File: src/rtl/reg_writeback_queue.sv
// In-order register write-back queue feeding a single register-file write port,
// with newest-first forwarding lookup across every pending write.
module reg_writeback_queue #(
    parameter int WIDTH    = 32,
    parameter int SELECTOR = 5,
    parameter int DEPTH    = 4
) (
    input  logic                       clk,
    input  logic                       rst,
    input  logic                       Req_Valid_i,
    input  logic [SELECTOR-1:0]        Req_Register_i,
    input  logic [WIDTH-1:0]           Req_Data_i,
    output logic                       Req_Ready_o,
    input  logic                       Drain_En_i,
    output logic                       Reg_Write_o,
    output logic [SELECTOR-1:0]        Write_Register_o,
    output logic [WIDTH-1:0]           Write_Data_o,
    input  logic [SELECTOR-1:0]        Lookup_Register_1_i,
    input  logic [SELECTOR-1:0]        Lookup_Register_2_i,
    output logic                       Hit_1_o,
    output logic                       Hit_2_o,
    output logic [WIDTH-1:0]           Fwd_Data_1_o,
    output logic [WIDTH-1:0]           Fwd_Data_2_o,
    output logic [$clog2(DEPTH):0]     Count_o
);

    localparam int PW = $clog2(DEPTH);
    localparam int CW = PW + 1;

    logic [SELECTOR-1:0] rd_mem_q [DEPTH];
    logic [WIDTH-1:0]    data_mem_q [DEPTH];

    logic [PW-1:0]       wr_ptr_q, wr_ptr_d;
    logic [PW-1:0]       rd_ptr_q, rd_ptr_d;
    logic [CW-1:0]       count_q, count_d;
    logic                wen_q, wen_d;
    logic [SELECTOR-1:0] wreg_q, wreg_d;
    logic [WIDTH-1:0]    wdata_q, wdata_d;

    logic push, pop;
    logic [PW-1:0] idx;

    assign Req_Ready_o = !rst && (count_q < CW'(DEPTH));
    // Writes to register 0 complete the handshake but never occupy an entry.
    assign push = Req_Valid_i && Req_Ready_o && (Req_Register_i != '0);
    assign pop  = Drain_En_i && (count_q != '0) && !rst;

    always_comb begin
        wr_ptr_d = wr_ptr_q;
        rd_ptr_d = rd_ptr_q;
        count_d  = count_q;
        wen_d    = 1'b0;
        wreg_d   = wreg_q;
        wdata_d  = wdata_q;
        if (push) wr_ptr_d = wr_ptr_q + PW'(1);
        if (pop) begin
            rd_ptr_d = rd_ptr_q + PW'(1);
            wen_d    = 1'b1;
            wreg_d   = rd_mem_q[rd_ptr_q];
            wdata_d  = data_mem_q[rd_ptr_q];
        end
        case ({push, pop})
            2'b10:   count_d = count_q + CW'(1);
            2'b01:   count_d = count_q - CW'(1);
            default: count_d = count_q;
        endcase
    end

    always_ff @(posedge clk) begin
        if (rst) begin
            wr_ptr_q <= '0;
            rd_ptr_q <= '0;
            count_q  <= '0;
            wen_q    <= 1'b0;
            wreg_q   <= '0;
            wdata_q  <= '0;
        end else begin
            wr_ptr_q <= wr_ptr_d;
            rd_ptr_q <= rd_ptr_d;
            count_q  <= count_d;
            wen_q    <= wen_d;
            wreg_q   <= wreg_d;
            wdata_q  <= wdata_d;
        end
    end

    always_ff @(posedge clk) begin
        if (push) begin
            rd_mem_q[wr_ptr_q]   <= Req_Register_i;
            data_mem_q[wr_ptr_q] <= Req_Data_i;
        end
    end

    // Output stage is oldest; walking head to tail lets newer entries override.
    always_comb begin
        Hit_1_o      = 1'b0;
        Hit_2_o      = 1'b0;
        Fwd_Data_1_o = '0;
        Fwd_Data_2_o = '0;
        idx          = '0;
        if (wen_q && wreg_q == Lookup_Register_1_i) begin
            Hit_1_o      = 1'b1;
            Fwd_Data_1_o = wdata_q;
        end
        if (wen_q && wreg_q == Lookup_Register_2_i) begin
            Hit_2_o      = 1'b1;
            Fwd_Data_2_o = wdata_q;
        end
        for (int i = 0; i < DEPTH; i++) begin
            idx = rd_ptr_q + PW'(i);
            if (CW'(i) < count_q) begin
                if (rd_mem_q[idx] == Lookup_Register_1_i) begin
                    Hit_1_o      = 1'b1;
                    Fwd_Data_1_o = data_mem_q[idx];
                end
                if (rd_mem_q[idx] == Lookup_Register_2_i) begin
                    Hit_2_o      = 1'b1;
                    Fwd_Data_2_o = data_mem_q[idx];
                end
            end
        end
        if (Lookup_Register_1_i == '0) begin
            Hit_1_o      = 1'b0;
            Fwd_Data_1_o = '0;
        end
        if (Lookup_Register_2_i == '0) begin
            Hit_2_o      = 1'b0;
            Fwd_Data_2_o = '0;
        end
    end

    assign Reg_Write_o      = wen_q;
    assign Write_Register_o = wreg_q;
    assign Write_Data_o     = wdata_q;
    assign Count_o          = count_q;

endmodule

File: config.mk
export PLATFORM = asap7
export DESIGN_NAME = reg_writeback_queue
export DESIGN_NICKNAME = d
export VERILOG_FILES = /design/src/rtl/reg_writeback_queue.sv
export SDC_FILE = /design/constraint.sdc
export NUM_CORES = 1
export LEC_CHECK = 0
export BUFFER_PORTS_ARGS = -buffer_cell BUFx2_ASAP7_75t_R
export CORE_MARGIN = 2
export CORE_UTILIZATION = 53
export CORNER = TC
export DETAILED_ROUTE_END_ITERATION = 10
export GPL_TIMING_DRIVEN = 1
export PLACE_DENSITY = 0.74
export RECOVER_POWER = 25
export REMOVE_ABC_BUFFERS = 1
export SLEW_MARGIN = 20
export SYNTH_ARGS = -nofsm -noshare
export SYNTH_HDL_FRONTEND = slang
export SYNTH_SLANG_ARGS = --single-unit
export TNS_END_PERCENT = 20
File: constraint.sdc
# times in ps, capacitances in fF
create_clock -name clk -period 587 [get_ports clk]
set_input_delay 88.05 -clock clk [delete_from_list [all_inputs] [get_ports clk]]
set_output_delay 88.05 -clock clk [all_outputs]
set_load 5 [all_outputs]
Word-level counts from Yosys, hierarchy flattened
Memory sizes are Yosys's and may differ from the RTL's. A register that Yosys moved wholly into a read port is not among the register bits.
Index checks and enable logic that the tools add are counted.
W data, S select, Z words.
- add/sub/neg operators: 6
- $lt $le $gt $ge: 5
- equal/unequal tests: 12
- mux-type cells: 48
- reduce and logical (&&, ||, !) cells: 13
- operators with widths (kind ; count):
    $mux W32 ; 20
    $eq A5 B5 Y1 ; 10
    $mux W1 ; 23
    $logic_not A5 Y1 ; 2
    $mux W2 ; 4
    $logic_and A1 B1 Y1 ; 7
    $lt A1 B3 Y1 const A ; 2
    $lt A2 B3 Y1 const A ; 2
    $pmux W3 S2 ; 1
    $reduce_bool A5 Y1 ; 1
    $add A2 B1 Y2 const B ; 2
    $add A2 B2 Y2 const B ; 2
    $add A3 B1 Y3 const B ; 1
    $lt A3 B3 Y1 const B ; 1
    $reduce_bool A3 Y1 ; 1
    $sub A3 B1 Y3 const B ; 1
    $eq A2 B1 Y1 const B ; 1
    $eq A2 B2 Y1 const B ; 1
    $reduce_bool A2 Y1 ; 1
    $logic_not A1 Y1 ; 1
- bits in registers: 45
- memory bits (writable): 148
- input bits: 51
- output and inout port bits: 108
- logic and storage cells: 92
- memories kept: 2
- memories (name ; words ; width ; read ports ; clocked after memory_dff ; wr ports ; RTL line ; RTL):
    data_mem_q ; 4 ; 32 ; 4 ; 1 ; 1 ; 31 ; logic [WIDTH-1:0] data_mem_q [DEPTH];
    rd_mem_q ; 4 ; 5 ; 4 ; 1 ; 1 ; 30 ; logic [SELECTOR-1:0] rd_mem_q [DEPTH];

Longest topological paths before layout
Gate-level depths: netlist of the first run.
- depth in word-level cells: 12
- mapped depth: 12
- gate-level depth less buffers: 7

Worst setup path after synthesis of the first run
OpenSTA, ideal clock, no wires.
- kind: input-to-output
- from: input port Lookup_Register_2_i[4]
- to: output port Fwd_Data_2_o[10]
- data arrival time: 405.5 ps
- path slack: 93.5 ps
- stages: 10
- buffers on the path: 3
- path through: BUFx2 INVx1 AND2x2 AO222x2 AO221x1 OR5x1 BUFx6f BUFx6f OA21x2 AO32x1
- cells in the longest elaborated chain, start to end: 12
- elaborated cells between the ends (all ways): 17
- those cells by class: 5 x eq/ne; 10 x mux; 2 x reduce/logical
- RTL lines (element ; RTL line ; RTL):
    from (decl) ; 19 ; input logic [SELECTOR-1:0] Lookup_Register_2_i,
    $eq A5 B5 Y1 ; 105 ; if (wen_q && wreg_q == Lookup_Register_2_i) begin
    $logic_and A1 B1 Y1 ; 105 ;
    $mux W32 ; 105 ;
    $mux W32 ; 116 ; if (rd_mem_q[idx] == Lookup_Register_2_i) begin
    $mux W32 ; 111 ; if (CW'(i) < count_q) begin
    $mux W32 ; 116 ;
    $mux W32 ; 111 ;
    $mux W32 ; 116 ;
    $mux W32 ; 111 ;
    $mux W32 ; 116 ;
    $mux W32 ; 111 ;
    $mux W32 (*) ; 126 ; if (Lookup_Register_2_i == '0) begin
    to (decl) ; 23 ; output logic [WIDTH-1:0] Fwd_Data_2_o,
Mark *: on every way between the ends. The rest lies on a longest branch, timed or not.

Final worst setup path of the first run
- from: register rd_ptr_q[0]
- to: output port Fwd_Data_2_o[9]
- cells in the longest elaborated chain, start to end: 10
- elaborated cells between the ends (all ways): 15
- those cells by class: 3 x add/sub; 3 x eq/ne; 7 x mux; 2 x memory
- RTL lines (element ; RTL line ; RTL):
    from (decl) ; 34 ; logic [PW-1:0] rd_ptr_q, rd_ptr_d;
    from (signal assigned) ; 79 ; rd_ptr_q <= rd_ptr_d;
    $add A2 B1 Y2 ; 110 ; idx = rd_ptr_q + PW'(i);
    $mem_v2 Z4 W5 ; -- ;
    $eq A5 B5 Y1 ; 116 ;
    $mux W32 ; 116 ;
    $mux W32 ; 111 ;
    $mux W32 ; 116 ;
    $mux W32 ; 111 ;
    $mux W32 ; 116 ;
    $mux W32 (*) ; 111 ;
    $mux W32 (*) ; 126 ;
Marks and branches as above.

==> key figures, run 1 <==
Final layout
  – Number of fill cells: between 2000 and 2500
  – Multi-input gate area in the final layout: around 170 um2
  – Area growth syn-to-layout: 7.47%
  – Final std cell area, no fill: 273 um2
  – Layout cell share with drive strength beyond 1: 34.7%
  – Sequential cell area: approximately 57 um2
  – Post-layout nets: ~2400
  – Diode count: 0

Logic synthesis
  – Number of warnings reported in the yosys synthesis log: 1
  – Average size of a mapped cell: 0.111 um2
  – Number of distinct library cells after synthesis: 41
  – Share of async-settable or async-resettable flops after synthesis: 0%
  – Register area share after synthesis: 22.4%
  – Flip-flop cell with the highest count after synthesis: DFFHQNx1
  – Largest area contributor in the synthesized netlist: DFFHQNx1
  – Top cell type's share of synthesized area: around 22%
  – Number of storage elements in the synthesis netlist: 195
  – Total standard cell area after synthesis: between 200 and 300 um2
  – Ranking of synthesized cells by area: DFFHQNx1, AO21x1, OA211x2, NOR2x1, BUFx2
  – Gate count of the mapped netlist: 2283

STA
  – Post-route clock skew: 8.32 ps
  – Transition time at the pin with the least slew margin: 429 ps
  – Final setup violating endpoints: 63
  – Setup repair after global routing missed its margin: yes
  – Final count of hold timing violations: 0
  – Fmax: about 1600 MHz
  – Pins over their slew limit: 150
  – Min Tclk post-route: slightly above 600 ps
  – Crit path setup slack, layout: -30.9 ps
  – WHS: 19.8 ps
  – Final worst path period share: 105%
  – Worst-case headroom to the max-slew limit: -34.1%

Floorplan
  – Die Area: between 600 and 700 um2
  – Number of top-level design ports: about 160
  – Number of rows in the core area: 80
  – Core Footprint: between 400 and 500 um2
  – Initial standard-cell utilization of the core: approximately 54%
  – Die extent in y: roughly 26 um
  – DIE WIDTH: ~26 um

Route
  – Iteration-0 DRC Markers: ~770
  – Via count of the routed design: around 23000
  – Avg Vias per Cell: just over 9
  – Average detailed-routed wire length per instance: 3.14 um
  – Final ANT Viol Nets: 0
  – Detailed-route DRC error count: 0
  – Total wire length after detailed routing: 7820 um
  – Number of search-and-repair iterations in the first detailed-routing pass: 4

Clock tree
  – Clk root buf: BUFx8
  – Clock tree from TritonCTS: built
  – Later-pin clock latency in the skew report: a little under 90 ps
  – Number of H-tree levels: 4
  – Clk buf depth: 2
  – # clock sinks: between 150 and 200
  – Number of buffers created by CTS: 17
  – Clock Pin Slew Worst Setup and Hold Paths: between 15 and 20 ps

Critical path
  – Biggest cell delay along the critical path: 87 ps
  – Signal arrival time at the worst endpoint: approximately 530 ps
  – Worst-path cell chain: BUFx12f -> BUFx16f -> OA211x2 -> AO21x1 -> AO21x1 -> OR4x1 -> OA21x2 -> AO32x1 -> BUFx3
  – Maximum fanout along the worst path: 87
  – Top cell by count, worst path: AO21x1
  – Type of origin of the critical path: flip-flop
  – Data required, critical path: around 500 ps
  – Critical-path top delay cell: DFFHQNx3
  – CP endpoint kind: primary output
  – Start-to-end type of the worst setup path: flip-flop to primary output
  – Buffers and inverters on the worst path: 3
  – Family with the most delay on the worst path: compound AO/OA/AOI/OAI gates

Placed design
  – Final HPWL DP: 4970 um
  – Post-detailed-placement cell area: around 260 um2
  – Final weighted congestion in routability-driven placement: around 0.61
  – Number of I/O port buffers: 158

Global route
  – Via count of the first global-routing pass: approximately 20000
  – Sum of overflow across all layers after global routing: 0
  – Largest net degree at the start of global routing: around 120
  – Overall routing resource usage: 13.3%
  – First-pass GRT wire length: approximately 11000 um

Status
  – Outcome: finished, violations left
  – Failing checks: slew limit, setup timing

Power
  – Max rail drop VDD: 6480 uV
  – Power density cells: between 9000 and 10000 nW/um2
  – Reported leakage power: ~270 nW

Job
  – Count of max-cap constraint violations: 0

Worst hold path
  – Class of the tightest hold or removal check: input port to flip-flop
==> state kept, by name (all words and copies together), names as in the netlist, named ones only <==
| register | cells |
|---|---|
| rd_ptr_q | 2 |
| data_mem_q | 128 |
| wr_ptr_q | 2 |
| Write_Register_o | 5 |
| rd_mem_q | 20 |
| Reg_Write_o | 1 |
| Count_o | 3 |
| Write_Data_o | 32 |
==> stage by stage <==
stage	utilization, %	total power, mW	setup TNS [ps]	std cells	setup WS, ps
after global placement	55.0	2.14	0	2439	47.0
final	57.9	2.61	-846	2492	-30.9
after detailed placement	55.0	2.16	0	2439	46.8
after floorplan	-	1.85	-92139	2054	-1172
after CTS	57.5	2.58	-647	2486	-17.3
after global routing	57.9	2.68	-1296	2492	-28.0
==> kinds of logic (layout without fill, tap and decap cells) <==
family / after synthesis / after routing / share of synthesized area [%]
compound gates: 972 / 976 / 41.5
xor+xnor: 25 / 25 / 1.58
buf+inv: 399 / 444 / 9.99
flops: 195 / 195 / 22.4
simple gates: 692 / 692 / 24.6
==> cell type report <==
class | count | share of cell area [%]
multi-input cells | 1693 | 63.2
well taps | 160 | 1.71
clock buffers | 17 | 1.95
flip-flops and latches | 195 | 20.9
clock inverters | 15 | 1.18
repair inverters | 1 | 0.0428
repair buffers | 241 | 8.27
inverters | 170 | 2.77
==> layer usage <==
layer / global-route usage (%) / wire (um) / up-vias
M7: 0 / 0 / -
M6: 0 / 2 / 0
M5: 4.04 / 316 / 3
M4: 6.46 / 1380 / 288
M3: 27.0 / 3740 / 2287
M2: 27.5 / 2380 / 12100
M1: - / - / 8321
==> Yosys cell counts (19+ instances only) <==
cell type / instances
BUFx2: 205
AO22x1: 44
DFFHQNx1: 195
AND2x2: 114
OA211x2: 185
AO32x1: 102
AO21x1: 407
OR2x2: 71
INVx1: 168
XNOR2x2: 19
OR3x1: 48
NOR2x1: 224
NAND2x1: 158
OA21x2: 88
AO221x1: 67
OR4x1: 24
AND3x1: 20
OAI21x1: 28
==> cells in the final DEF, fill, tap and decap left out, types with 4 or more instances in the layout <==
master and instances:
OR4x1 24, AOI21x1 8, INVx6 6, BUFx4f 7
NOR3x1 6, AO22x1 42, OA22x2 17, AO211x2 6
OR2x2 71, OA211x2 185, OA21x2 91, AOI22x1 4
BUFx6f 28, AO32x1 102, NAND2x1 156, XOR2x2 6
XNOR2x2 19, CKINVDCx6p67 5, DFFHQNx1 191, AND3x1 20
OR5x1 17, OR3x1 47, AO221x1 67, OAI21x1 28
AO21x1 406, NAND2x2 4, BUFx3 72, INVx1 166
AND2x2 114, BUFx16f 18, NOR2x1 224, BUFx2 125
BUFx10 4
==> path summary, 6_finish.rpt <==
| path | startpoint | endpoint | slack (ps) | cells after the start |
|---|---|---|---|---|
| worst max register to register | Count_o[2] | data_mem_q[3][11] | 105 | 6 |
| worst min register to register | data_mem_q[0][1] | data_mem_q[0][1] | 74 | 2 |
| worst min-delay path | rst | Count_o[2] | 20 | 2 |
| worst max-delay path | rd_ptr_q[0] | Fwd_Data_2_o[9] | -31 | 9 |
==> power by group <==
| group | switching (mW) | internal, mW | total, mW |
|---|---|---|---|
| logic | 0.790 | 0.714 | 1.50 |
| registers | 0.118 | 0.588 | 0.705 |
| clock network | 0.192 | 0.212 | 0.403 |
| total | 1.10 | 1.51 | 2.61 |
==> what timing repair did <==
item,4_1_cts,5_1_grt
pin swaps,30,21
setup buffers,8,5
gates cloned,7,1
hold buffers,0,0
hold endpoints to repair,0,0
setup endpoints to repair,66,66
resized for setup,80,53
Note: power is estimated with default switching activity, not from simulation.
==> inputs of run 2 (changes only) <==
--- a/config.mk
+++ b/config.mk
@@ -7,3 +7,2 @@
 export LEC_CHECK = 0
-export BUFFER_PORTS_ARGS = -buffer_cell BUFx2_ASAP7_75t_R
 export CORE_MARGIN = 2
@@ -12,4 +11,5 @@
 export DETAILED_ROUTE_END_ITERATION = 10
+export DONT_BUFFER_PORTS = 1
 export GPL_TIMING_DRIVEN = 1
-export PLACE_DENSITY = 0.74
+export PLACE_DENSITY = 0.71
 export RECOVER_POWER = 25
==> constraint.sdc (replaced) <==
# times in ps, capacitances in fF
create_clock -name clk -period 587 [get_ports clk]
set_input_delay 117.4 -clock clk [delete_from_list [all_inputs] [get_ports clk]]
set_output_delay 117.4 -clock clk [all_outputs]
set_load 5 [all_outputs]
==> run 2 against run 1 <==
Effect of this change: the flow finishes with violations (setup timing); critical endpoint unchanged; critical path type unchanged; worst setup slack lost 17 ps; sequential power about the same; die area unchanged; non-clock buffer count decreased by 102; clock skew fell by 1.0 ps; count of clock-buffer cells in the layout is 7 higher; global-route usage is 0.16 points lower; cell count decreased by 4.2%; first-iteration DRC count is 7.6% lower; worst hold slack gained 3.7 ps; clock power up 12%; via count down 1.6%.
==> key figures, run 2 (same netlist as run 1, synthesis figures left out) <==
Clock tree
  – Number of H-tree levels: 4
  – Clk root buf: BUFx8
  – Hold bufs inserted after CTS: 0
  – # clock sinks: 195
  – Clock tree from TritonCTS: built
  – Clk buf depth: 2
  – Later-pin clock latency in the skew report: between 80 and 90 ps
  – Number of buffers created by CTS: 17
  – Clock Pin Slew Worst Setup and Hold Paths: 16 ps

Critical path
  – RR Startpoint: Count_o[2]
  – Biggest cell delay along the critical path: ~90 ps
  – Terminus of the critical flop-to-flop path: data_mem_q[1][17]
  – Flop-to-flop setup slack: 179 ps
  – CP endpoint kind: primary output
  – Signal arrival time at the worst endpoint: slightly above 500 ps
  – Worst Setup SP: rd_ptr_q[1]
  – Maximum fanout along the worst path: 14
  – Worst-path cell chain: BUFx10 -> NOR2x1 -> AO222x2 -> AO221x1 -> OR5x2 -> BUFx6f -> BUFx4f -> OA21x2 -> AO32x2
  – Type of origin of the critical path: flip-flop
  – Start-to-end type of the worst setup path: flip-flop to primary output
  – Data required, critical path: approximately 470 ps
  – Critical-path top delay cell: DFFHQNx3
  – Number of cells on the worst reg-to-reg path: 6

Worst hold path
  – Worst Hold Depth: 1
  – Start point of the worst min-delay path: rst
  – Min-Delay Endpoint: Count_o[2]
  – Class of the tightest hold or removal check: input port to flip-flop

STA
  – Min Tclk post-route: about 630 ps
  – Pins over their slew limit: 0
  – Final worst path period share: 108%
  – Setup repair after global routing missed its margin: yes
  – Final setup violating endpoints: between 60 and 70
  – Transition time at the pin with the least slew margin: roughly 260 ps
  – Final count of hold timing violations: 0
  – Worst-case headroom to the max-slew limit: a little over 20%
  – Crit path setup slack, layout: -47.8 ps
  – Post-route clock skew: about 7.3 ps
  – Fmax: around 1600 MHz

Route
  – Topmost layer with routed signal wires: M7
  – Via count of the routed design: 22700
  – Iteration-0 DRC Markers: between 700 and 800
  – Avg Vias per Cell: 9.49
  – Average detailed-routed wire length per instance: 3.43 um
  – Total wire length after detailed routing: a little over 8000 um
  – Number of search-and-repair iterations in the first detailed-routing pass: 4
  – Routed length on M2: approximately 2500 um
  – Sum of M3 wire segment lengths after detailed routing: 3940 um
  – Detail Route M4 WL: about 1400 um
  – Final ANT Viol Nets: 0
  – Detailed-route DRC error count: 0

Global route
  – Sum of overflow across all layers after global routing: 0
  – Largest net degree at the start of global routing: around 150
  – Via count of the first global-routing pass: around 19000
  – Overall routing resource usage: between 10% and 20%
  – First-pass GRT wire length: approximately 11000 um

Placed design
  – Cells after DPL: between 2000 and 2500
  – Final HPWL DP: a little over 5000 um
  – Final weighted congestion in routability-driven placement: 0.612
  – Number of I/O port buffers: 0

Power
  – Int Pwr: 1.59 mW
  – Reported leakage power: 274 nW
  – Net switching power: roughly 1.1 mW
  – Power density cells: 9930 nW/um2
  – Max rail drop VDD: approximately 5300 uV
  – Sequential group share of total power: between 20% and 30%
  – Fraction of power spent switching nets: approximately 40%
  – Clock Power Share: 16.9%
  – Logic gate share of total power: about 57%

Status
  – Outcome: finished, violations left
  – Failing checks: setup timing

Final layout
  – Commonest cells after routing, fill and taps aside: AO21x1, NOR2x1, DFFHQNx1
  – Area growth syn-to-layout: 6.57%
  – Layout cell share with drive strength beyond 1: approximately a third
  – Cell Count, Final, Fillers Out: approximately 2400
  – Diode count: 0
  – Most frequent standard cell in the layout excluding fill and tap cells: AO21x1
  – Utilization after layout: a little under three fifths
  – Flip-flop count of the largest register, all copies and words added: about 130
  – Post-layout nets: 2266
  – Largest reg by FF count: data_mem_q

Floorplan
  – Number of top-level design ports: ~160
  – Number of rows in the core area: 80
  – Die extent in y: 25.9 um
  – Die Area: roughly 670 um2
  – Core Footprint: around 470 um2
  – Initial standard-cell utilization of the core: 53.8%
  – DIE WIDTH: between 20 and 30 um

Job
  – Count of max-cap constraint violations: 0
==> run 2: per-stage QoR <==
step / TNS (ps) / power (mW) / setup slack [ps] / hold WS, ps / area, um2
finish: -2330 / 2.68 / -47.8 / 23.6 / 270
CTS: -2289 / 2.60 / -48.4 / 19.8 / 262
global route: -3043 / 2.75 / -57.3 / 18.6 / 270
floorplan: -98450 / 1.85 / -1201 / 70.4 / 236
global placement: 0 / 2.10 / 31.3 / 72.2 / 249
detailed placement: 0 / 2.12 / 26.6 / 74.6 / 249
==> run 2: worst max path at each step <==
stage / end / slack (ps)
floorplan: Fwd_Data_1_o[0] / -1201
global placement: Fwd_Data_1_o[10] / 31
detailed placement: Fwd_Data_1_o[31] / 27
CTS: Fwd_Data_2_o[4] / -48
global route: Fwd_Data_2_o[17] / -57
finish: Fwd_Data_2_o[9] / -48
==> run 2: area by class of cell <==
cell class / count / area [um2]
Clock inverter: 8 / 1.27
Clock buffer: 24 / 7.30
Sequential cell: 195 / 57.0
Inverter: 170 / 7.60
Fill cell: 2446 / 201
Timing Repair inverter: 1 / 0.0875
Timing Repair Buffer: 139 / 19.0
Multi-Input combinational cell: 1691 / 174
Tap cell: 160 / 4.67
==> run 2: what timing repair did <==
item,4_1_cts,5_1_grt
cloned,7,22
setup endpoints to repair,66,66
gates resized for setup,105,83
setup buffers,17,20
pin swaps,46,71
==> run 2: critical path, delay by kind of cell, from the launching register on <==
family	cells	cell delay (ps)
buffers and inverters	3	92
flip-flops	1	90
AO/OA/AOI/OAI	4	154
AND/OR/NAND/NOR	2	88
==> run 2: power groups by stage <==
stage | logic, mW | clock network [mW] | registers, mW
2_1_floorplan | 1.09 | 0 | 0.759
3_3_place_gp | 1.38 | 0 | 0.718
3_5_place_dp | 1.40 | 0 | 0.719
4_1_cts | 1.44 | 0.456 | 0.707
5_1_grt | 1.57 | 0.469 | 0.713
6_report | 1.53 | 0.453 | 0.706
==> run 2: per-layer routing <==
metal | GRT usage (%) | up-vias
M1 | - | 8108
M2 | 27.1 | 12000
M3 | 26.9 | 2219
M4 | 6.40 | 340
M5 | 3.57 | 11
M6 | 0.162 | 6
M7 | 0.150 | -
==> inputs of run 3 (changes only) <==
- CTS_BUF_LIST: unset -> BUFx4_ASAP7_75t_R BUFx8_ASAP7_75t_R BUFx16f_ASAP7_75t_R
==> run 3 against run 2 <==
Effect of this change: the run still ends with setup timing unresolved; design area shrank 1.2%; global-route usage increased by 0.15 points; sequential share of layout area grew 0.25 points; count of clock-buffer cells in the layout fell by 3; non-clock buffer count fell by 15; clock skew up 0.81 ps; core utilization is 0.67 points lower; maximum frequency is essentially flat; cell count shrank 0.67%; critical path type unchanged.
==> key figures, run 3 (same netlist as run 1, synthesis figures left out) <==
Status
  – Outcome: finished, violations left
  – Failing checks: setup timing

Route
  – Via count of the routed design: between 20000 and 25000
  – Number of search-and-repair iterations in the first detailed-routing pass: 5
  – Iteration-0 DRC Markers: roughly 670
  – Average detailed-routed wire length per instance: 3.35 um
  – Final ANT Viol Nets: 0
  – Routed length on M2: 2400 um
  – Total wire length after detailed routing: ~7900 um
  – Sum of M3 wire segment lengths after detailed routing: ~3800 um
  – Topmost layer with routed signal wires: M7
  – Avg Vias per Cell: approximately 9.4
  – Detailed-route DRC error count: 0
  – Detail Route M4 WL: ~1400 um

Job
  – Count of max-cap constraint violations: 0

Clock tree
  – Clock Pin Slew Worst Setup and Hold Paths: 16 ps
  – Number of buffers created by CTS: 17
  – Number of H-tree levels: 4
  – Later-pin clock latency in the skew report: roughly 86 ps
  – Clk root buf: BUFx8
  – Clk buf depth: 2
  – # clock sinks: approximately 200
  – Hold bufs inserted after CTS: 0
  – Clock tree from TritonCTS: built

Critical path
  – RR Startpoint: Count_o[2]
  – Type of origin of the critical path: flip-flop
  – Biggest cell delay along the critical path: about 70 ps
  – Worst-path cell chain: BUFx6f -> BUFx12f -> BUFx12f -> NAND2x2 -> OA211x2 -> NOR2x1 -> XNOR2x2 -> OR5x2 -> BUFx6f -> BUFx12f -> OA21x2 -> AO32x2
  – Number of cells on the worst reg-to-reg path: 6
  – Flop-to-flop setup slack: ~180 ps
  – Critical-path top delay cell: OR5x2
  – Start-to-end type of the worst setup path: flip-flop to primary output
  – Maximum fanout along the worst path: 7
  – Top cell by count, worst path: BUFx12f
  – Buffers and inverters on the worst path: 5
  – Terminus of the critical flop-to-flop path: data_mem_q[0][14]
  – Data required, critical path: 470 ps
  – Signal arrival time at the worst endpoint: 518 ps
  – CP endpoint kind: primary output
  – Family with the most delay on the worst path: compound AO/OA/AOI/OAI gates

STA
  – Final worst path period share: 108%
  – Transition time at the pin with the least slew margin: around 250 ps
  – Setup repair after global routing missed its margin: yes
  – Fmax: about 1600 MHz
  – Crit path setup slack, layout: -48.4 ps
  – Worst-case headroom to the max-slew limit: about a fifth
  – WHS: ~23 ps
  – Min Tclk post-route: 635 ps
  – Final setup violating endpoints: 66
  – Pins over their slew limit: 0
  – Final count of hold timing violations: 0
  – Post-route clock skew: 8.13 ps

Placed design
  – Post-Place Worst Slack: approximately 27 ps
  – Cells after DPL: 2289
  – Final weighted congestion in routability-driven placement: around 0.61
  – Number of I/O port buffers: 0
  – Final HPWL DP: about 5100 um

Floorplan
  – Number of top-level design ports: ~160
  – DIE WIDTH: 25.9 um
  – Core Footprint: ~470 um2
  – Number of rows in the core area: 80
  – Die Area: between 600 and 700 um2
  – Initial standard-cell utilization of the core: around 54%
  – Die extent in y: between 20 and 30 um

Final layout
  – Layout cell share with drive strength beyond 1: around 34%
  – Sequential cell area: about 57 um2
  – Cell Count, Final, Fillers Out: about 2400
  – Most frequent standard cell in the layout excluding fill and tap cells: AO21x1
  – Largest reg by FF count: data_mem_q
  – Commonest cells after routing, fill and taps aside: AO21x1, NOR2x1, DFFHQNx1
  – Diode count: 0
  – Multi-input gate area in the final layout: between 150 and 200 um2
  – Number of fill cells: around 2500
  – Area growth syn-to-layout: 5.34%
  – Post-layout nets: between 2000 and 2500
  – Flip-flop count of the largest register, all copies and words added: 128

Power
  – Reported leakage power: 267 nW
  – Power density cells: 9830 nW/um2
  – Max rail drop VDD: around 5400 uV

Worst hold path
  – Min-Delay Endpoint: Count_o[2]
  – Start point of the worst min-delay path: rst
  – Class of the tightest hold or removal check: input port to flip-flop
  – Worst Hold Depth: 1

Global route
  – Sum of overflow across all layers after global routing: 0
  – Via count of the first global-routing pass: 19200
  – Overall routing resource usage: about an eighth
  – First-pass GRT wire length: between 10000 and 15000 um
  – Largest net degree at the start of global routing: 151
## run 3: how the worst max path moves through the flow
| stage | startpoint | endpoint | slack, ps | cells after the start |
|---|---|---|---|---|
| finish | rd_ptr_q[0] | Fwd_Data_2_o[23] | -48 | 12 |
| CTS | rd_ptr_q[0] | Fwd_Data_2_o[4] | -48 | 11 |
| detailed placement | rd_ptr_q[0] | Fwd_Data_1_o[31] | 27 | 9 |
| global route | rd_ptr_q[0] | Fwd_Data_2_o[4] | -59 | 12 |
| floorplan | rd_ptr_q[0] | Fwd_Data_1_o[0] | -1201 | 7 |
| global placement | rd_ptr_q[0] | Fwd_Data_1_o[10] | 31 | 9 |
## run 3: repair_timing
item,in CTS,in global routing
setup buffers,18,13
pin swaps,55,49
gates cloned,10,9
gates resized for setup,119,42
setup endpoints to repair,66,66
## run 3: metal layers
layer / track usage (%) / up-vias
M1: - / 8073
M2: 27.4 / 11800
M3: 27.1 / 2159
M4: 6.61 / 324
M5: 3.60 / 12
M6: 0.162 / 6
M7: 0.150 / -
## run 3: where the power goes
group / total (mW) / switching [mW] / leakage, nW / internal, mW
Sequential: 0.705 / 0.117 / 44.3 / 0.589
Clock: 0.419 / 0.179 / 11.3 / 0.240
Combinational: 1.50 / 0.785 / 212 / 0.718
Total: 2.63 / 1.08 / 267 / 1.55
## run 3: layout make-up
| type | count | area share [%] |
|---|---|---|
| Multi-Input combinational cell | 1690 | 64.8 |
| Sequential cell | 195 | 21.3 |
| Timing Repair Buffer | 124 | 6.33 |
| Inverter | 170 | 2.84 |
| Clock buffer | 21 | 2.38 |
| Tap cell | 160 | 1.75 |
| Clock inverter | 11 | 0.540 |
| Timing Repair inverter | 1 | 0.0327 |
## run 3: worst reg2reg max path, stage delays in order, from the launching register on
cell	delay (ps)
DFFHQNx1	92
AND2x2	46
AND3x1	60
AND3x1	38
BUFx6f	48
NOR2x1	88
AO21x1	28
## run 3: per-stage QoR
step                      power (mW)  TNS (ps)  utilization (%)  cell area, um2
final                           2.63     -2316             56.7             267
after CTS                       2.57     -2388             55.7             262
after detailed placement        2.12         0             52.8             249
after global placement          2.10         0             52.8             249
after floorplan                 1.85    -98450                -             236
after global routing            2.69     -3041             56.7             267
